Note: the PDK is modified. The flow below ran on ASAP7 with modified .lib files, in which the cells' delays, pin capacitances and power were randomly rescaled. The results are therefore not those of the original ASAP7. The other PDK files (.lef, .gds, wire RC) are unchanged.

<file path="config.mk">
export PLATFORM = asap7
export DESIGN_NAME = ex_mem_wb_flat
export DESIGN_NICKNAME = d
export VERILOG_FILES = /design/src/rtl/ex_mem_wb_if.sv /design/src/rtl/ex_mem_wb.sv /design/src/flat_wrapper.sv
export SDC_FILE = /design/constraint.sdc
export NUM_CORES = 1
export LEC_CHECK = 0
export ABC_AREA = 0
export BUFFER_PORTS_ARGS = -buffer_cell BUFx2_ASAP7_75t_R
export CAP_MARGIN = 20
export CORE_MARGIN = 1.5
export CORE_UTILIZATION = 35
export CORNER = WC
export CTS_BUF_LIST = BUFx8_ASAP7_75t_R
export DETAILED_ROUTE_END_ITERATION = 16
export GPL_TIMING_DRIVEN = 1
export MAX_ROUTING_LAYER = M5
export PLACE_DENSITY = 0.58
export SKIP_LAST_GASP = 1
export SYNTH_ARGS = -nofsm -noshare
export SYNTH_HDL_FRONTEND = slang
export SYNTH_SLANG_ARGS = --single-unit
export WC_NLDM_LIB_FILES = /design/modified/asap7sc7p5t_AO_RVT_SS_nldm_211120.lib /design/modified/asap7sc7p5t_INVBUF_RVT_SS_nldm_220122.lib /design/modified/asap7sc7p5t_OA_RVT_SS_nldm_211120.lib /design/modified/asap7sc7p5t_SIMPLE_RVT_SS_nldm_211120.lib /design/modified/asap7sc7p5t_SEQ_RVT_SS_nldm_220123.lib
</file>
<file path="constraint.sdc">
# times in ps, capacitances in fF
create_clock -name clk -period 257 [get_ports clk]
set_input_delay 51.4 -clock clk [delete_from_list [all_inputs] [get_ports clk]]
set_output_delay 51.4 -clock clk [all_outputs]
set_load 2 [all_outputs]
</file>
<file path="src/rtl/ex_mem_wb_if.sv">
// Data-memory request/response bus between the EX/MEM stage and the memory system.
// One request is outstanding at a time; mem_ready completes it on the active edge.
interface ex_mem_wb_if;
  logic        mem_req;
  logic        mem_we;
  logic [15:0] mem_addr;
  logic [15:0] mem_wdata;
  logic        mem_ready;
  logic [15:0] mem_rdata;

  modport master (output mem_req, mem_we, mem_addr, mem_wdata, input mem_ready, mem_rdata);
  modport slave  (input mem_req, mem_we, mem_addr, mem_wdata, output mem_ready, mem_rdata);
endinterface

</file>
<file path="src/rtl/ex_mem_wb.sv">
// Back half of the pipeline: EX/MEM register, single-outstanding data-memory handshake,
// MEM/WB register driving the register-file write ports, and branch-flush generation.
module ex_mem_wb (
  input  logic        clk,
  input  logic        reset,
  input  logic        ex_valid,
  input  logic [3:0]  CAluop,
  input  logic [3:0]  op1pass,
  input  logic [1:0]  CregWrite,
  input  logic [1:0]  CmemWrite,
  input  logic        CmemToReg,
  input  logic        Cbranch,
  input  logic [15:0] alu_result,
  input  logic [15:0] alu_r0,
  input  logic        alu_zero,
  input  logic [15:0] store_data,
  input  logic [15:0] branchcorrectly,
  output logic [15:0] FutureAluresult,
  output logic [3:0]  Fwriteback,
  output logic        Fwb_en,
  output logic [15:0] Finresults,
  output logic        r0_we,
  output logic [15:0] r0_wdata,
  output logic        branched,
  output logic [15:0] branch_target,
  output logic        stall,
  ex_mem_wb_if.master mem
);

  typedef enum logic {IDLE = 1'b0, REQ = 1'b1} mstate_t;
  mstate_t state, state_nx;

  logic        m_valid, m_memtoreg;
  logic [1:0]  m_regwrite, m_memwrite;
  logic [3:0]  m_dst;
  logic [15:0] m_result, m_r0, m_wdata;

  logic ex_live, ex_mem, capture, take;
  logic m_store_op, m_mem_op, mem_done, wb_fire;
  logic unused;

  assign unused = ^CAluop;

  // The bundle seen while the flush pulse is up is the wrong-path instruction.
  assign ex_live = ex_valid & ~branched;
  assign ex_mem  = ex_live & ~Cbranch &
                   (CmemToReg | (CmemWrite == 2'b01) | (CmemWrite == 2'b10));
  assign capture = ~stall;
  assign take    = capture & ex_live & Cbranch & alu_zero;

  assign m_store_op = (m_memwrite == 2'b01) | (m_memwrite == 2'b10);
  assign m_mem_op   = m_valid & (m_store_op | m_memtoreg);
  assign mem_done   = ~m_mem_op | ((state == REQ) & mem.mem_ready);
  assign wb_fire    = m_valid & (|m_regwrite) & mem_done;

  // EX/MEM register; branches are captured as non-writing bubbles.
  always_ff @(negedge clk or negedge reset) begin
    if (!reset) begin
      m_valid    <= 1'b0;
      m_memtoreg <= 1'b0;
      m_regwrite <= 2'b00;
      m_memwrite <= 2'b00;
      m_dst      <= 4'h0;
      m_result   <= 16'h0;
      m_r0       <= 16'h0;
      m_wdata    <= 16'h0;
    end else if (capture) begin
      m_valid    <= ex_live & ~Cbranch;
      m_memtoreg <= CmemToReg;
      m_regwrite <= CregWrite;
      m_memwrite <= CmemWrite;
      m_dst      <= op1pass;
      m_result   <= alu_result;
      m_r0       <= alu_r0;
      m_wdata    <= (CmemWrite == 2'b10) ? {8'h00, store_data[7:0]} : store_data;
    end
  end

  always_ff @(negedge clk or negedge reset) begin
    if (!reset) begin
      branched      <= 1'b0;
      branch_target <= 16'h0;
    end else begin
      branched <= take;
      if (take) branch_target <= branchcorrectly;
    end
  end

  always_ff @(negedge clk or negedge reset) begin
    if (!reset) state <= IDLE;
    else        state <= state_nx;
  end

  // A new memory op captured on the completion edge keeps the request up.
  always_comb begin
    state_nx = state;
    case (state)
      IDLE:    if (ex_mem) state_nx = REQ;
      REQ:     if (mem.mem_ready) state_nx = ex_mem ? REQ : IDLE;
      default: state_nx = IDLE;
    endcase
  end

  always_comb begin
    mem.mem_req = (state == REQ);
    mem.mem_we  = (state == REQ) & m_store_op;
  end

  assign mem.mem_addr    = m_result;
  assign mem.mem_wdata   = m_wdata;
  assign stall           = mem.mem_req & ~mem.mem_ready;
  assign FutureAluresult = m_result;

  // MEM/WB register; data fields only move when a writeback fires.
  always_ff @(negedge clk or negedge reset) begin
    if (!reset) begin
      Fwb_en     <= 1'b0;
      r0_we      <= 1'b0;
      Fwriteback <= 4'h0;
      Finresults <= 16'h0;
      r0_wdata   <= 16'h0;
    end else begin
      Fwb_en <= wb_fire;
      r0_we  <= wb_fire & (m_regwrite == 2'b10);
      if (wb_fire) begin
        Fwriteback <= m_dst;
        Finresults <= m_memtoreg ? mem.mem_rdata : m_result;
        r0_wdata   <= m_r0;
      end
    end
  end

endmodule
</file>
<file path="src/flat_wrapper.sv">
// flat-port wrapper written by rule: the top's interface ports become plain ports
module ex_mem_wb_flat 
  (clk, reset, ex_valid, CAluop, op1pass, CregWrite, CmemWrite, CmemToReg, Cbranch, alu_result, alu_r0, alu_zero, store_data, branchcorrectly, FutureAluresult, Fwriteback, Fwb_en, Finresults, r0_we, r0_wdata, branched, branch_target, stall, mem_mem_req, mem_mem_we, mem_mem_addr, mem_mem_wdata, mem_mem_ready, mem_mem_rdata);
  ex_mem_wb_if mem_i ();
  input  logic clk;
  input  logic reset;
  input  logic ex_valid;
  input  logic [3:0] CAluop;
  input  logic [3:0] op1pass;
  input  logic [1:0] CregWrite;
  input  logic [1:0] CmemWrite;
  input  logic CmemToReg;
  input  logic Cbranch;
  input  logic [15:0] alu_result;
  input  logic [15:0] alu_r0;
  input  logic alu_zero;
  input  logic [15:0] store_data;
  input  logic [15:0] branchcorrectly;
  output logic [15:0] FutureAluresult;
  output logic [3:0] Fwriteback;
  output logic Fwb_en;
  output logic [15:0] Finresults;
  output logic r0_we;
  output logic [15:0] r0_wdata;
  output logic branched;
  output logic [15:0] branch_target;
  output logic stall;
  output wire logic [$bits(mem_i.mem_req)-1:0] mem_mem_req;
  output wire logic [$bits(mem_i.mem_we)-1:0] mem_mem_we;
  output wire logic [$bits(mem_i.mem_addr)-1:0] mem_mem_addr;
  output wire logic [$bits(mem_i.mem_wdata)-1:0] mem_mem_wdata;
  input wire logic [$bits(mem_i.mem_ready)-1:0] mem_mem_ready;
  input wire logic [$bits(mem_i.mem_rdata)-1:0] mem_mem_rdata;
  assign mem_mem_req = mem_i.mem_req;
  assign mem_mem_we = mem_i.mem_we;
  assign mem_mem_addr = mem_i.mem_addr;
  assign mem_mem_wdata = mem_i.mem_wdata;
  assign mem_i.mem_ready = mem_mem_ready;
  assign mem_i.mem_rdata = mem_mem_rdata;
  ex_mem_wb u_core (.clk(clk), .reset(reset), .ex_valid(ex_valid), .CAluop(CAluop), .op1pass(op1pass), .CregWrite(CregWrite), .CmemWrite(CmemWrite), .CmemToReg(CmemToReg), .Cbranch(Cbranch), .alu_result(alu_result), .alu_r0(alu_r0), .alu_zero(alu_zero), .store_data(store_data), .branchcorrectly(branchcorrectly), .FutureAluresult(FutureAluresult), .Fwriteback(Fwriteback), .Fwb_en(Fwb_en), .Finresults(Finresults), .r0_we(r0_we), .r0_wdata(r0_wdata), .branched(branched), .branch_target(branch_target), .stall(stall), .mem(mem_i));
endmodule
</file>
<file path="asap7_excerpts/config.mk">
# Some lines of asap7/config.mk
# A value set with ?= is a default, which the design's own settings replace.
export DONT_USE_CELLS          = *x1p*_ASAP7* *xp*_ASAP7*
export DONT_USE_CELLS          += SDF* ICG*
export MIN_ROUTING_LAYER       ?= M2
export MIN_CLK_ROUTING_LAYER   ?= M4
export MAX_ROUTING_LAYER       ?= M7
</file>
<file path="asap7_excerpts/tech.lef">
# Some lines of asap7/lef/asap7_tech_1x_201209.lef
LAYER M1
  TYPE ROUTING ;
  DIRECTION VERTICAL ;
  PITCH 0.036 ;
  WIDTH 0.018 ;
END M1
LAYER M2
  TYPE ROUTING ;
  DIRECTION HORIZONTAL ;
  WIDTH 0.018 ;
  PITCH 0.045 0.036 ;
END M2
LAYER M3
  TYPE ROUTING ;
  DIRECTION VERTICAL ;
  PITCH 0.036 ;
  WIDTH 0.018 ;
END M3
LAYER M4
  TYPE ROUTING ;
  DIRECTION HORIZONTAL ;
  PITCH 0.048 ;
  WIDTH 0.024 ;
END M4
LAYER M5
  TYPE ROUTING ;
  DIRECTION VERTICAL ;
  PITCH 0.048 ;
  WIDTH 0.024 ;
END M5
LAYER M6
  TYPE ROUTING ;
  DIRECTION HORIZONTAL ;
  PITCH 0.064 ;
  WIDTH 0.032 ;
END M6
LAYER M7
  TYPE ROUTING ;
  DIRECTION VERTICAL ;
  PITCH 0.064 ;
  WIDTH 0.032 ;
  TYPE ROUTING ;
  DIRECTION VERTICAL ;
END M7
# Some lines of asap7/lef/asap7sc7p5t_28_R_1x_220121a.lef
SITE asap7sc7p5t
  CLASS CORE ;
  SIZE 0.054 BY 0.270 ;
END asap7sc7p5t
</file>
<file path="asap7_excerpts/setRC.tcl">
# Some lines of asap7/setRC.tcl
# Resistance in kohm and capacitance in fF, per um of wire. Final timing uses extracted values instead.
set_layer_rc -layer M2 -resistance 4.62311E-02 -capacitance 1.84542E-01
set_layer_rc -layer M3 -resistance 3.63251E-02 -capacitance 1.53955E-01
set_layer_rc -layer M4 -resistance 2.03083E-02 -capacitance 1.89434E-01
set_layer_rc -layer M5 -resistance 1.93005E-02 -capacitance 1.71593E-01
set_layer_rc -layer M6 -resistance 1.18619E-02 -capacitance 1.76146E-01
set_layer_rc -layer M7 -resistance 1.25311E-02 -capacitance 1.47030E-01
set_wire_rc -signal -resistance 3.23151E-02 -capacitance 1.73323E-01
set_wire_rc -clock -resistance 5.13971E-02 -capacitance 1.44549E-01
</file>
<file path="asap7_excerpts/modified/cells.lib">
/* Modified .lib (not the original ASAP7 values) */
/* An excerpt, not the whole library; the values are the modified ones that the flow read. It holds,
   for a selection of cell families, the type with the most instances after synthesis (run 1). The
   tables are samples, cut to their first index points. All files have the units and conditions of
   the first. Other cells, attributes and tables are omitted. */
/* /design/modified/asap7sc7p5t_AO_RVT_SS_nldm_211120.lib (modified) */
library (asap7sc7p5t_AO_RVT_SS_nldm_211120) {
  delay_model : table_lookup;
  capacitive_load_unit (1,ff);
  leakage_power_unit : "1pW";
  time_unit : "1ps";
  voltage_unit : "1V";
  nom_voltage : 0.63;
  lu_table_template (delay_template_7x7_x1) {
    variable_1 : input_net_transition;
    variable_2 : total_output_net_capacitance;
  }
  power_lut_template (power_template_7x7_x1) {
    variable_1 : input_transition_time;
    variable_2 : total_output_net_capacitance;
  }
  cell (AO21x1_ASAP7_75t_R) {
    area : 0.08748;
    leakage_power () {
      value : 3366.65;
    }
    pin (Y) {
      direction : output;
      function : "(A1 * A2) + (B)";
      timing () {
        related_pin : "A1";
        timing_sense : positive_unate;
        timing_type : combinational;
        cell_rise (delay_template_7x7_x1) {
          index_1 ("5, 10");
          index_2 ("0.72, 1.44, 2.88");
          values ( \
            "14.9635, 18.1477, 24.0141", \
            "15.7293, 18.9153, 24.7809" \
          );
        }
      }
      internal_power () {
        related_pin : "B";
        when : "(!A1 * !A2)";
        rise_power (power_template_7x7_x1) {
          index_1 ("5, 10");
          index_2 ("0.72, 1.44, 2.88");
          values ( \
            "0.0677053, 0.0699263, 0.0716237", \
            "0.0657441, 0.0680511, 0.0699089" \
          );
        }
      }
    }
    pin (A1) {
      direction : input;
      capacitance : 0.360154;
    }
    pin (A2) {
      direction : input;
      capacitance : 0.369776;
    }
    pin (B) {
      direction : input;
      capacitance : 0.370399;
    }
  }
}
/* /design/modified/asap7sc7p5t_INVBUF_RVT_SS_nldm_220122.lib (modified) */
library (asap7sc7p5t_INVBUF_RVT_SS_nldm_211120) {
  lu_table_template (delay_template_7x7_x1) {
    variable_1 : input_net_transition;
    variable_2 : total_output_net_capacitance;
  }
  power_lut_template (power_template_7x7_x1) {
    variable_1 : input_transition_time;
    variable_2 : total_output_net_capacitance;
  }
  cell (BUFx3_ASAP7_75t_R) {
    area : 0.08748;
    leakage_power () {
      value : 4214.99;
    }
    pin (Y) {
      direction : output;
      function : "A";
      timing () {
        related_pin : "A";
        timing_sense : positive_unate;
        timing_type : combinational;
        cell_rise (delay_template_7x7_x1) {
          index_1 ("5, 10");
          index_2 ("1.44, 2.88, 5.76");
          values ( \
            "19.0188, 22.3408, 28.2291", \
            "20.5786, 23.8865, 29.7861" \
          );
        }
      }
      internal_power () {
        related_pin : "A";
        rise_power (power_template_7x7_x1) {
          index_1 ("5, 10, 20");
          index_2 ("1.44, 2.88, 5.76");
          values ( \
            "0.196348, 0.204052, 0.211654", \
            "0.193857, 0.201016, 0.208628", \
            "0.188967, 0.194884, 0.202073" \
          );
        }
      }
    }
    pin (A) {
      direction : input;
      capacitance : 0.387887;
    }
  }
  cell (INVx1_ASAP7_75t_R) {
    area : 0.04374;
    leakage_power () {
      value : 1315.31;
    }
    pin (Y) {
      direction : output;
      function : "!A";
      timing () {
        related_pin : "A";
        timing_sense : negative_unate;
        timing_type : combinational;
        cell_rise (delay_template_7x7_x1) {
          index_1 ("5, 10, 20");
          index_2 ("0.72, 1.44, 2.88");
          values ( \
            "6.35906, 9.35891, 15.2824", \
            "7.49152, 10.5121, 16.4423", \
            "9.7344, 12.8184, 18.762" \
          );
        }
      }
    }
    pin (A) {
      direction : input;
      capacitance : 0.451437;
    }
  }
}
/* /design/modified/asap7sc7p5t_OA_RVT_SS_nldm_211120.lib (modified) */
library (asap7sc7p5t_OA_RVT_SS_nldm_211120) {
  lu_table_template (delay_template_7x7_x1) {
    variable_1 : input_net_transition;
    variable_2 : total_output_net_capacitance;
  }
  cell (OA21x2_ASAP7_75t_R) {
    area : 0.10206;
    leakage_power () {
      value : 3993.09;
    }
    pin (Y) {
      direction : output;
      function : "(A1 * B) + (A2 * B)";
      timing () {
        related_pin : "A1";
        timing_sense : positive_unate;
        timing_type : combinational;
        cell_rise (delay_template_7x7_x1) {
          index_1 ("5, 10, 20");
          index_2 ("1.44, 2.88, 5.76");
          values ( \
            "19.3263, 23.0397, 29.521", \
            "20.3062, 24.0247, 30.5082", \
            "22.5156, 26.2164, 32.7048" \
          );
        }
      }
    }
    pin (A1) {
      direction : input;
      capacitance : 0.364234;
    }
    pin (A2) {
      direction : input;
      capacitance : 0.385476;
    }
    pin (B) {
      direction : input;
      capacitance : 0.377442;
    }
  }
}
/* /design/modified/asap7sc7p5t_SIMPLE_RVT_SS_nldm_211120.lib (modified) */
library (asap7sc7p5t_SIMPLE_RVT_SS_nldm_211120) {
  lu_table_template (delay_template_7x7_x1) {
    variable_1 : input_net_transition;
    variable_2 : total_output_net_capacitance;
  }
  cell (AND3x1_ASAP7_75t_R) {
    area : 0.08748;
    leakage_power () {
      value : 2171.23;
    }
    pin (Y) {
      direction : output;
      function : "(A * B * C)";
      timing () {
        related_pin : "A";
        timing_sense : positive_unate;
        timing_type : combinational;
        cell_rise (delay_template_7x7_x1) {
          index_1 ("5, 10");
          index_2 ("0.72, 1.44, 2.88");
          values ( \
            "21.3596, 25.2452, 31.9862", \
            "22.1658, 26.0286, 32.7888" \
          );
        }
      }
    }
    pin (A) {
      direction : input;
      capacitance : 0.499288;
    }
    pin (B) {
      direction : input;
      capacitance : 0.465131;
    }
    pin (C) {
      direction : input;
      capacitance : 0.464412;
    }
  }
  cell (NAND2x1_ASAP7_75t_R) {
    area : 0.08748;
    leakage_power () {
      value : 2406.96;
    }
    pin (Y) {
      direction : output;
      function : "(!A) + (!B)";
      timing () {
        related_pin : "A";
        timing_sense : negative_unate;
        timing_type : combinational;
        cell_rise (delay_template_7x7_x1) {
          index_1 ("5, 10, 20");
          index_2 ("0.72, 1.44, 2.88");
          values ( \
            "9.66157, 12.7251, 18.7231", \
            "10.7228, 13.8127, 19.8356", \
            "13.0062, 16.0773, 22.1004" \
          );
        }
      }
    }
    pin (A) {
      direction : input;
      capacitance : 0.721421;
    }
    pin (B) {
      direction : input;
      capacitance : 0.721066;
    }
  }
  cell (NOR2x1_ASAP7_75t_R) {
    area : 0.08748;
    leakage_power () {
      value : 3137.87;
    }
    pin (Y) {
      direction : output;
      function : "(!A * !B)";
      timing () {
        related_pin : "A";
        timing_sense : negative_unate;
        timing_type : combinational;
        cell_rise (delay_template_7x7_x1) {
          index_1 ("5, 10, 20");
          index_2 ("0.72, 1.44, 2.88");
          values ( \
            "11.4347, 15.2477, 22.7907", \
            "12.773, 16.6143, 24.1883", \
            "15.0898, 18.9599, 26.5799" \
          );
        }
      }
    }
    pin (A) {
      direction : input;
      capacitance : 0.921401;
    }
    pin (B) {
      direction : input;
      capacitance : 0.936541;
    }
  }
  cell (OR2x2_ASAP7_75t_R) {
    area : 0.08748;
    leakage_power () {
      value : 4837.14;
    }
    pin (Y) {
      direction : output;
      function : "(A) + (B)";
      timing () {
        related_pin : "A";
        timing_sense : positive_unate;
        timing_type : combinational;
        cell_rise (delay_template_7x7_x1) {
          index_1 ("5, 10, 20");
          index_2 ("1.44, 2.88, 5.76");
          values ( \
            "22.794, 27.4306, 35.8223", \
            "24.4395, 29.0716, 37.4897", \
            "27.5572, 32.1774, 40.5753" \
          );
        }
      }
    }
    pin (A) {
      direction : input;
      capacitance : 0.468304;
    }
    pin (B) {
      direction : input;
      capacitance : 0.481953;
    }
  }
  cell (TIEHIx1_ASAP7_75t_R) {
    area : 0.04374;
    leakage_power () {
      value : 1.86206;
    }
    pin (H) {
      direction : output;
      function : "1";
    }
  }
  cell (XNOR2x1_ASAP7_75t_R) {
    area : 0.17496;
    leakage_power () {
      value : 7943.48;
    }
    pin (Y) {
      direction : output;
      function : "(A * B) + (!A * !B)";
      timing () {
        related_pin : "A";
        timing_sense : positive_unate;
        timing_type : combinational;
        when : "B";
        cell_rise (delay_template_7x7_x1) {
          index_1 ("5, 10");
          index_2 ("0.72, 1.44, 2.88");
          values ( \
            "23.8548, 26.7291, 31.4403", \
            "25.0674, 27.875, 32.7587" \
          );
        }
      }
    }
    pin (A) {
      direction : input;
      capacitance : 1.23986;
    }
    pin (B) {
      direction : input;
      capacitance : 1.24771;
    }
  }
}
/* /design/modified/asap7sc7p5t_SEQ_RVT_SS_nldm_220123.lib (modified) */
library (asap7sc7p5t_SEQ_RVT_SS_nldm_220123) {
  lu_table_template (delay_template_7x7) {
    variable_1 : input_net_transition;
    variable_2 : total_output_net_capacitance;
  }
  power_lut_template (passive_power_template_7x1) {
    variable_1 : input_transition_time;
  }
  cell (DFFASRHQNx1_ASAP7_75t_R) {
    area : 0.37908;
    leakage_power () {
      value : 4805.27;
    }
    pin (QN) {
      direction : output;
      function : "IQN";
      timing () {
        related_pin : "CLK";
        timing_sense : non_unate;
        timing_type : rising_edge;
        cell_rise (delay_template_7x7) {
          index_1 ("5, 10, 20");
          index_2 ("0.72, 1.44");
          values ( \
            "42.9843, 47.6189", \
            "44.0343, 48.6772", \
            "46.1537, 50.8011" \
          );
        }
      }
    }
    pin (CLK) {
      direction : input;
      capacitance : 0.377564;
      internal_power () {
        when : "(!D * !RESETN * !SETN * !QN)";
        rise_power (passive_power_template_7x1) {
          index_1 ("5, 10, 20");
          values ( \
            "0.137974, 0.136952, 0.135334" \
          );
        }
      }
    }
    pin (D) {
      direction : input;
      capacitance : 0.459196;
    }
    pin (RESETN) {
      direction : input;
      capacitance : 0.612502;
    }
    pin (SETN) {
      direction : input;
      capacitance : 0.892977;
    }
    ff (IQN,IQNN) {
      clear : "!SETN";
      clocked_on : "CLK";
      next_state : "!D";
      preset : "!RESETN";
    }
  }
}
</file>
# results with the modified .lib
# Use of the excerpt's cells after synthesis (run 1)
# synth_cell_usage
cell_type	count	area_um2
DFFASRHQNx1	114	43.215
INVx1	93	4.068
AO21x1	80	6.998
BUFx3	67	5.861
NOR2x1	39	3.412
AND3x1	38	3.324
OA21x2	20	2.041
NAND2x1	3	0.262
OR2x2	2	0.175
XNOR2x1	1	0.175
TIEHIx1	1	0.044
other types (11)	131	13.516
all cells	589	83.091

# results with the modified .lib
==> impl_metrics.env, run 1 <==
export IMPL_grt_overflow_total=0
export IMPL_grt_start_max_net_pins=34
export IMPL_critical_path_max_fanout=2
export IMPL_portBuffers=200
export IMPL_worst_pin_slew_ps=73.11
export IMPL_hpwl_mm=1.477
export IMPL_startpoint_type="register"
export IMPL_drt_initial_drc_count=108
export IMPL_yosysUniqueCellTypes=22
export IMPL_yosys_warnings=1
export IMPL_gp_congestion=0.5629
export IMPL_clk_path_buf_depth=2
export IMPL_slowest_delay_ps=56
export IMPL_ant_nets=0
export IMPL_cp_cell_sequence="XNOR2x1 -> NOR2x1 -> BUFx3"
export IMPL_final_max_slew_viol_count=0
export IMPL_status="finished with violations"
export IMPL_drtPass1Iterations=4
export IMPL_wl_mm=2.099
export IMPL_synthXorXnorAreaFrac=0.004036
export IMPL_skew_ps=4.744
export IMPL_multi_input_area_um2=25.33
export IMPL_syn_to_final_growth_pct=55.90
export IMPL_failed_checks="negative setup slack"
export IMPL_routed_wl_m4_um=244
export IMPL_pre_cts_ws_ps=-96.46
export IMPL_die_y_um=18.41
export IMPL_dp_cells=954
export IMPL_nNetsFinal=1105
export IMPL_cts_tree="done"
export IMPL_via_per_inst=5.664
export IMPL_synth_comb_area_leader="buffers and inverters"
export IMPL_p_per_area_nw_per_um2=11930
export IMPL_layout_commonest_cell="BUFx6f"
export IMPL_grt_pass1_wl_mm=3.301
export IMPL_ys_seq_area_frac=0.5201
export IMPL_synthSimpleGateAreaFrac=0.1174
export IMPL_syn_avg_cell_area_um2=0.1411
export IMPL_start_util=0.3571
export IMPL_num_antenna_cells=0
export IMPL_path_class="reg -> out"
export IMPL_most_common_layout_cells="BUFx6f (184), INVx1 (154), DFFASRHQNx1 (114), TIEHIx1 (114), BUFx2 (92)"
export IMPL_dieArea_um2=338.8
export IMPL_ir_drop_uv=4565
export IMPL_grt_use_m4=0.05009
export IMPL_drc=0
export IMPL_crit_family="flip-flops"
export IMPL_wl_per_cell_um=1.856
export IMPL_track_usage=0.1002
export IMPL_seqCellArea_um2=43.22
export IMPL_cts_root_buf="BUFx8"
export IMPL_finalNonFillerCells=1131
export IMPL_critPathRequiredTime_ps=206
export IMPL_synth_compound_area_share=0.1749
export IMPL_netlist_instances=589
export IMPL_slew_headroom=0.7715
export IMPL_fp_coreArea_um2=232.7
export IMPL_arrival_ps=344
export IMPL_min_path_type="reg -> reg"
export IMPL_cts_sinks=114
export IMPL_hold_buffers=0
export IMPL_timing_max_cap_violations=0
export IMPL_synthAdderAreaFrac=0
export IMPL_critPathCaptureType="primary output"
export IMPL_numCtsBuffers=17
export IMPL_ys_ff_latch=114
export IMPL_vias=6406
export IMPL_gr_usage_m3=0.1260
export IMPL_busiest_layer="M2"
export IMPL_setup_viol=139
export IMPL_crit_slowest_cell="DFFASRHQNx1"
export IMPL_hold_violations=0
export IMPL_dieWidth_um=18.41
export IMPL_final_setup_tns_ps=-10043
export IMPL_cp_num_buf_inv=1
export IMPL_placementRows=56
export IMPL_m2_length_um=764
export IMPL_rsz0062_at_grt="yes"
export IMPL_wl_m3_um=895
export IMPL_path_clk_slew_ps=10
export IMPL_worst_slack_ps=-138.5
export IMPL_clock_latency_ps=88
export IMPL_gr_usage_m2=0.1558
export IMPL_fillers=1237
export IMPL_htreeDepth=4
export IMPL_drive_gt1_frac=0.4249
export IMPL_io_pins=205
export IMPL_syn_cell_area_um2=83.09
export IMPL_first_global_vias=6693
export IMPL_power_leakage_nw=2394
[where the power goes]
part	switching, mW	internal [mW]	leakage (nW)
sequential	0.0532	0.329	348
combinational	0.236	0.436	1840
clock	0.265	0.225	208
[synthesized netlist by cell type]
master | number | share of area
AND2x2 | 25 | 0.026
AND3x1 | 38 | 0.040
AND4x1 | 1 | 0.0012
AO21x1 | 80 | 0.084
AO22x1 | 9 | 0.014
AOI21x1 | 37 | 0.052
BUFx12f | 1 | 0.0032
BUFx2 | 36 | 0.032
BUFx3 | 67 | 0.071
BUFx4f | 7 | 0.0098
BUFx6f | 10 | 0.018
DFFASRHQNx1 | 114 | 0.52
INVx1 | 93 | 0.049
INVx2 | 2 | 0.0014
NAND2x1 | 3 | 0.0032
NAND2x2 | 2 | 0.0035
NOR2x1 | 39 | 0.041
OA21x2 | 20 | 0.025
OR2x2 | 2 | 0.0021
TIEHIx1 | 1 | 0.00053
XNOR2x1 | 1 | 0.0021
XOR2x2 | 1 | 0.0019
[repair_timing]
action	4_1_cts	5_1_grt
endpoints found under the setup margin	139	129
resized for setup	276	27
gates cloned	4	0
setup buffers	18	12
pin swaps	3	2
[cells by family (layout without fill, tap and decap cells)]
| family | after synthesis | in the layout |
|---|---|---|
| other cells | 1 | 114 |
| flops | 114 | 114 |
| compound gates | 146 | 146 |
| xor+xnor | 2 | 2 |
| simple gates | 110 | 112 |
| buf+inv | 216 | 531 |
[worst register-to-register path, stage delays in order, from the launching register on]
cell and delay [ps]:
DFFASRHQNx1 57, OR2x6 41, BUFx12f 25, BUFx12f 25, BUFx12f 25, NOR2x1 11, AO21x1 13
[routing by layer]
metal | share of wire | vias to the layer above
M7 | 0 | -
M6 | 0 | 0
M5 | 0.092 | 0
M4 | 0.12 | 188
M3 | 0.43 | 453
M2 | 0.36 | 3289
M1 | - | 2476
[state kept, by name, summed over array words and instances, names as in the netlist]
name and cells:
u_core.m_memtoreg 1, u_core.branched 1, u_core.FutureAluresult 16, u_core.m_memwrite 2, u_core.Fwriteback 4, u_core.Finresults 16
u_core.m_valid 1, u_core.mem.mem_req 1, u_core.Fwb_en 1, u_core.r0_we 1, u_core.r0_wdata 16, u_core.mem.mem_wdata 16
u_core.m_dst 4, u_core.m_r0 16, u_core.m_regwrite 2, u_core.branch_target 16
[final timing paths]
kind | cells after the start | slack, ps | from | endpoint
worst max register to register | 6 | 40 | u_core.mem.mem_req | u_core.m_r0[14]
min in group asynchronous | 2 | 131 | reset | u_core.mem.mem_wdata[11]
worst max-delay path | 3 | -138 | u_core.m_memwrite[0] | mem_mem_we
worst min register to register | 1 | 42 | u_core.r0_wdata[5] | u_core.r0_wdata[5]
max in group asynchronous | 3 | 84 | reset | u_core.m_dst[3]
worst min-delay path | 1 | 42 | u_core.r0_wdata[5] | u_core.r0_wdata[5]
[cell type report]
cell class	instances	area share
flip-flops and latches	114	0.3336
repair buffers	291	0.2843
multi-input cells	260	0.1955
clock inverters	129	0.06168
tie cells	114	0.03849
inverters	94	0.03827
well taps	112	0.02521
clock buffers	17	0.02296
[metrics by stage]
step	cell area, µm²	total power [mW]	util	hold WS (ps)
2_1_floorplan	91.20	0.7314	-	40.61
3_3_place_gp	104.3	0.8969	0.4481	42.16
3_5_place_dp	104.3	0.8993	0.4481	42.31
4_1_cts	127.1	1.514	0.5461	42.63
5_1_grt	129.5	1.636	0.5567	43.60
6_report	129.5	1.546	0.5567	42.43
(Power assumes the default switching activity.)
==> run 2, diff against run 1 <==
CORE_UTILIZATION = 45   (was 35)
PLACE_DENSITY = 0.71   (was 0.58)
# results with the modified .lib
==> run 2 against run 1 <==
Net effect:
- the flow still finishes with violations (negative setup slack)
- routed wire length rose by 1.1%
- die area fell by 19%
- count of clock-buffer cells in the layout did not move
- cell area rose by 1.9%
- clock power fell by 1%
- clock skew rose by 0.26 ps
- combinational power rose by 9.5%
- power rose by 3.8%
- non-clock buffer count rose by 14
- worst hold slack got worse by 0.51 ps
- sequential share of layout area fell by 0.63 points
- first-iteration DRC count fell by 12%
- critical endpoint is now stall
==> impl_metrics.env, run 2 (same netlist as run 1, synthesis figures left out) <==
export IMPL_path_clk_slew_ps=9
export IMPL_gp_congestion=0.6073
export IMPL_timing_max_cap_violations=0
export IMPL_worst_slack_ps=-148.3
export IMPL_grt_start_max_net_pins=33
export IMPL_via_per_inst=5.831
export IMPL_grt_pass1_wl_mm=3.247
export IMPL_cp_cell_sequence="OR2x2 -> BUFx6f -> INVx5 -> BUFx12f"
export IMPL_critPathRequiredTime_ps=206
export IMPL_critical_path_max_fanout=2
export IMPL_internal_power_mw=1.037
export IMPL_clk_path_buf_depth=2
export IMPL_placementRows=49
export IMPL_finalNonFillerCells=1130
export IMPL_die_y_um=16.59
export IMPL_io_pins=205
export IMPL_status="finished with violations"
export IMPL_grt_overflow_total=0
export IMPL_wl_mm=2.123
export IMPL_cts_root_buf="BUFx8"
export IMPL_cts_sinks=114
export IMPL_track_usage=0.1186
export IMPL_vias=6589
export IMPL_most_common_layout_cells="BUFx6f (193), INVx1 (158), DFFASRHQNx1 (114), TIEHIx1 (114), BUFx2 (92)"
export IMPL_layout_commonest_cell="BUFx6f"
export IMPL_power_leakage_nw=2522
export IMPL_setup_viol=174
export IMPL_portBuffers=200
export IMPL_skew_ps=5.008
export IMPL_ant_nets=0
export IMPL_failed_checks="negative setup slack"
export IMPL_hpwl_mm=1.459
export IMPL_worst_pin_slew_ps=76.99
export IMPL_start_util=0.4634
export IMPL_r2r_setup_slack_ps=31
export IMPL_fp_coreArea_um2=179.3
export IMPL_nNetsFinal=1118
export IMPL_drc=0
export IMPL_pwr_share_clk=0.301
export IMPL_min_path_type="reg -> reg"
export IMPL_power_switching_uw=565.4
export IMPL_final_max_slew_viol_count=0
export IMPL_path_class="reg -> out"
export IMPL_wl_per_cell_um=1.879
export IMPL_ff2ff_path_depth=7
export IMPL_clock_latency_ps=87
export IMPL_drtPass1Iterations=4
export IMPL_crit_slowest_cell="DFFASRHQNx1"
export IMPL_finish_utilization=0.7362
export IMPL_num_antenna_cells=0
export IMPL_critPathCapture="stall"
export IMPL_dp_cells=931
export IMPL_drt_initial_drc_count=95
export IMPL_cts_tree="done"
export IMPL_r2r_end="u_core.FutureAluresult[1]"
export IMPL_arrival_ps=354
export IMPL_hold_violations=0
export IMPL_rsz0062_at_grt="yes"
export IMPL_swShare=0.3523
export IMPL_worstReg2RegStart="u_core.mem.mem_req"
export IMPL_hold_buffers=0
export IMPL_p_per_area_nw_per_um2=12160
export IMPL_p_comb_frac=0.460
export IMPL_dieWidth_um=16.59
export IMPL_ir_drop_uv=4807
export IMPL_startpoint_type="register"
export IMPL_slew_headroom=0.7594
export IMPL_critPathCaptureType="primary output"
export IMPL_htreeDepth=4
export IMPL_slowest_delay_ps=53
export IMPL_crit_start="u_core.mem.mem_req"
export IMPL_seq_power_share=0.240
export IMPL_drive_gt1_frac=0.4428
export IMPL_syn_to_final_growth_pct=58.89
export IMPL_first_global_vias=6878
export IMPL_finalPower_mw=1.605
export IMPL_numCtsBuffers=17
export IMPL_dieArea_um2=275.2
-- run 2: cell count changes in the layout (fill, tap and decap cells not counted) --
cell,before,now
BUFx12f,11,14
BUFx4,2,4
BUFx6f,184,193
INVx1,154,158
INVx2,53,48
INVx4,3,6
INVx5,4,2
NAND2x2,4,3
NOR2x1,37,22
NOR2x2,2,17
OR2x2,1,2
OR2x6,1,0
-- run 2: critical path: cells and delay by family (launching register included) --
kind,cells,cell delay (ps)
AND/OR/NAND/NOR,1,36
buffers and inverters,3,48
flip-flops,1,53
-- run 2: layout make-up --
class | count | area (µm²)
fillers | 800 | 47.30
flip-flops and latches | 114 | 43.22
repair buffers | 305 | 39.13
multi-input cells | 259 | 25.97
clock inverters | 129 | 7.990
tie cells | 114 | 4.986
inverters | 94 | 4.899
clock buffers | 17 | 2.974
well taps | 98 | 2.858
-- run 2: how the worst min path moves through the flow --
stage | start | to | slack (ps) | cells after the start
CTS | u_core.r0_wdata[9] | u_core.r0_wdata[9] | 42 | 1
detailed placement | u_core.r0_wdata[9] | u_core.r0_wdata[9] | 42 | 1
finish | u_core.r0_wdata[5] | u_core.r0_wdata[5] | 42 | 1
floorplan | u_core.Fwriteback[3] | u_core.Fwriteback[3] | 41 | 1
global route | u_core.r0_wdata[9] | u_core.r0_wdata[9] | 43 | 1
global placement | u_core.Finresults[0] | u_core.Finresults[0] | 42 | 1
-- run 2: power by group through the flow --
stage               Sequential (mW)  Combinational [mW]  Clock (mW)
finish                        0.385               0.737       0.483
global route                  0.390               0.770       0.525
CTS                           0.381               0.680       0.483
detailed placement            0.382               0.455      0.0670
global placement              0.380               0.450      0.0670
floorplan                     0.372               0.293      0.0670
-- run 2: timing repair --
action / in CTS / in global routing
endpoints found under the setup margin: 162 / 168
setup buffers: 29 / 16
gates cloned: 6 / 4
resized for setup: 286 / 37
pin swaps: 3 / 1
hold endpoints to repair: 0 / 0
-- run 2: metrics by stage --
stage	setup WS, ps	hold WS [ps]	cell area [µm²]	setup TNS, ps
detailed placement	-91.80	42.10	102.5	-10377
CTS	-149.7	42.02	127.7	-10762
global placement	-89.39	42.04	102.5	-9957
finish	-148.3	41.92	132.0	-10892
floorplan	-72.15	40.61	91.20	-6879
global route	-158.0	43.10	132.0	-11663
-- run 2: routing by layer --
metal | share of wire | vias to the layer above | wire [µm] | GRT usage
M1 | - | 2501 | - | -
M2 | 0.32 | 3351 | 682 | 0.1734
M3 | 0.48 | 559 | 1014 | 0.1681
M4 | 0.13 | 178 | 266 | 0.05913
M5 | 0.075 | 0 | 159 | 0.05242
M6 | 0 | 0 | 0 | -
M7 | 0 | - | 0 | -
==> run 3, diff against run 2 <==
ABC_AREA = 1   (was 0)
# results with the modified .lib
==> run 3 against run 2 <==
Net effect:
- the run still ends with negative setup slack unresolved
- via count grew 6.7%
- worst setup slack improved by 14 ps
- critical path depth down 1
- count of clock-buffer cells in the layout did not move
- first-iteration DRC count shrank 17%
- synthesized cell count rose by 12%
- core utilization rose by 2.7 points
- global-route usage rose by 0.36 points
- non-clock buffer count increased by 56
==> impl_metrics.env, run 3 <==
export IMPL_status="finished with violations"
export IMPL_failed_checks="negative setup slack"
export IMPL_ant_nets=0
export IMPL_ir_drop_uv=4588
export IMPL_layout_commonest_cell="BUFx6f"
export IMPL_path_clk_slew_ps=8
export IMPL_final_max_slew_viol_count=0
export IMPL_grt_start_max_net_pins=33
export IMPL_crit_family="flip-flops"
export IMPL_critPathCaptureType="primary output"
export IMPL_hold_depth=3
export IMPL_ff2ff_path_depth=11
export IMPL_vias=7031
export IMPL_placementRows=51
export IMPL_grt_overflow_total=0
export IMPL_wl_per_cell_um=1.732
export IMPL_seq_power_share=0.197
export IMPL_die_y_um=16.92
export IMPL_portBuffers=200
export IMPL_most_common_layout_cells="BUFx6f (262), INVx1 (163), DFFASRHQNx1 (114), TIEHIx1 (114), NAND2x1 (93)"
export IMPL_synthFlopType="DFFASRHQNx1"
export IMPL_p_comb_frac=0.542
export IMPL_p_per_area_nw_per_um2=12350
export IMPL_num_antenna_cells=0
export IMPL_slowest_delay_ps=57
export IMPL_fillers=842
export IMPL_path_class="reg -> out"
export IMPL_syn_to_final_growth_pct=67.24
export IMPL_drive_gt1_frac=0.5004
export IMPL_drc=0
export IMPL_netlist_instances=662
export IMPL_routed_wl_m4_um=227
export IMPL_cts_tree="done"
export IMPL_drt_initial_drc_count=79
export IMPL_holdCritStartpoint="u_core.m_r0[0]"
export IMPL_cp_cell_sequence="NAND2x1 -> AND3x1 -> BUFx6f"
export IMPL_cp_num_buf_inv=1
export IMPL_stdcell_area_um2=145.8
export IMPL_cts_root_buf="BUFx8"
export IMPL_numCtsBuffers=17
export IMPL_power_switching_uw=628.9
export IMPL_clock_latency_ps=87
export IMPL_skew_ps=5.233
export IMPL_critPathRequiredTime_ps=206
export IMPL_r2r_setup_slack_ps=4
export IMPL_pre_cts_ws_ps=-91.70
export IMPL_critical_path_max_fanout=3
export IMPL_placed_area_um2=116.3
export IMPL_drtPass1Iterations=3
export IMPL_min_to="u_core.r0_wdata[0]"
export IMPL_rsz0062_at_grt="yes"
export IMPL_hpwl_mm=1.468
export IMPL_slew_headroom=0.7791
export IMPL_crit_slowest_cell="DFFASRHQNx1"
export IMPL_dieArea_um2=286.3
export IMPL_syn_cell_area_um2=87.19
export IMPL_gp_congestion=0.5863
export IMPL_final_setup_tns_ps=-9723
export IMPL_pwr_share_clk=0.262
export IMPL_clk_path_buf_depth=2
export IMPL_start_util=0.4562
export IMPL_setup_viol=108
export IMPL_r2r_end="u_core.Finresults[2]"
export IMPL_async_flop_share=1.000
export IMPL_internal_power_mw=1.169
export IMPL_track_usage=0.1222
export IMPL_m2_length_um=686
export IMPL_yosysTopAreaCell="DFFASRHQNx1"
export IMPL_nNetsFinal=1265
export IMPL_swShare=0.3491
export IMPL_synth_area_leaders="DFFASRHQNx1 (50%), NAND2x1 (13%), INVx1 (6.8%), AO21x1 (5.6%), BUFx2 (4.9%)"
export IMPL_syn_avg_cell_area_um2=0.1317
export IMPL_yosysTopAreaCellShare=0.4957
export IMPL_worst_slack_ps=-134.5
export IMPL_htreeDepth=4
export IMPL_holdWs_ps=51.95
export IMPL_hold_buffers=0
export IMPL_dieWidth_um=16.92
export IMPL_via_per_inst=5.489
export IMPL_arrival_ps=340
export IMPL_synth_most_common_cell="INVx1"
export IMPL_synthTopCellsByCount="INVx1 (135), NAND2x1 (131), DFFASRHQNx1 (114), BUFx2 (59), AO21x1 (56)"
export IMPL_cts_sinks=114
export IMPL_timing_max_cap_violations=0
export IMPL_ys_seq_area_frac=0.4957
export IMPL_yosys_warnings=1
export IMPL_yosysUniqueCellTypes=21
export IMPL_worstReg2RegStart="u_core.mem.mem_req"
export IMPL_grt_pass1_wl_mm=3.376
export IMPL_min_path_type="reg -> reg"
export IMPL_worst_pin_slew_ps=70.70
export IMPL_ys_ff_latch=114
export IMPL_wl_m3_mm=1.120
export IMPL_io_pins=205
export IMPL_hold_violations=0
export IMPL_power_leakage_nw=2847
export IMPL_fp_coreArea_um2=191.1
export IMPL_startpoint_type="register"
export IMPL_wl_mm=2.219
export IMPL_first_global_vias=7304
==> run 3: power groups by stage <==
stage	logic, mW	registers (mW)	clock network (mW)
floorplan	0.374	0.338	0.0670
global placement	0.651	0.340	0.0670
detailed placement	0.656	0.341	0.0670
CTS	0.909	0.352	0.472
global route	1.02	0.358	0.511
finish	0.976	0.354	0.471
==> run 3: worst max path at each step <==
stage | startpoint | endpoint | slack, ps | cells past startpoint
2_1_floorplan | mem_mem_ready | u_core.mem.mem_wdata[10] | -60 | 7
3_3_place_gp | mem_mem_ready | u_core.Fwriteback[2] | -90 | 7
3_5_place_dp | mem_mem_ready | u_core.Finresults[2] | -92 | 7
4_1_cts | u_core.mem.mem_req | mem_mem_we | -136 | 4
5_1_grt | u_core.m_memwrite[1] | mem_mem_we | -144 | 3
6_report | u_core.m_memwrite[1] | mem_mem_we | -134 | 3
==> run 3: timing repair <==
item	4_1_cts	5_1_grt
setup buffers	46	25
gates cloned	4	0
pin swaps	2	5
resized for setup	317	11
endpoints found under the setup margin	153	127
==> run 3: logic make-up after synthesis <==
family	after synthesis	share of synthesized area
xor gates and xnor gates	1	0.001839
buffers and inverters	240	0.1769
and+or+nand+nor	192	0.1946
other	1	0.0005017
AOI/OAI and AO/OA	114	0.1304
DFF	114	0.4957
==> run 3: worst register-to-register path, stage delays in order, from the launching register on <==
cell,delay [ps]
DFFASRHQNx1,48
INVx3,8
BUFx6f,20
BUFx6f,21
BUFx6f,21
NAND2x2,10
INVx2,6
OAI21x1,23
BUFx6f,32
BUFx12f,24
NAND2x2,12
NAND2x1,8
==> run 3: through the flow <==
stage          cells    util  total power [mW]
2_1_floorplan    775       -            0.7790
3_3_place_gp    1062  0.6085             1.057
3_5_place_dp    1062  0.6085             1.064
4_1_cts         1257  0.7437             1.733
5_1_grt         1281  0.7630             1.884
6_report        1281  0.7630             1.801
==> run 3: metal layers <==
metal | vias up | part of all wire | global-route usage
M3 | 480 | 0.50 | 0.1858
M4 | 197 | 0.10 | 0.05226
M7 | - | 0 | -
M1 | 2773 | - | -
M2 | 3581 | 0.31 | 0.1661
M5 | 0 | 0.083 | 0.06020
M6 | 0 | 0 | -
==> run 3: layout make-up <==
type,instances,area (µm²),share of cell area
Clock buffer,17,2.974,0.02040
Clock inverter,129,6.751,0.04630
Inverter,137,7.480,0.05129
Multi-Input combinational cell,307,31.30,0.2147
Sequential cell,114,43.22,0.2964
Tap cell,102,2.974,0.02040
Tie cell,114,4.986,0.03420
Timing Repair Buffer,361,46.13,0.3164
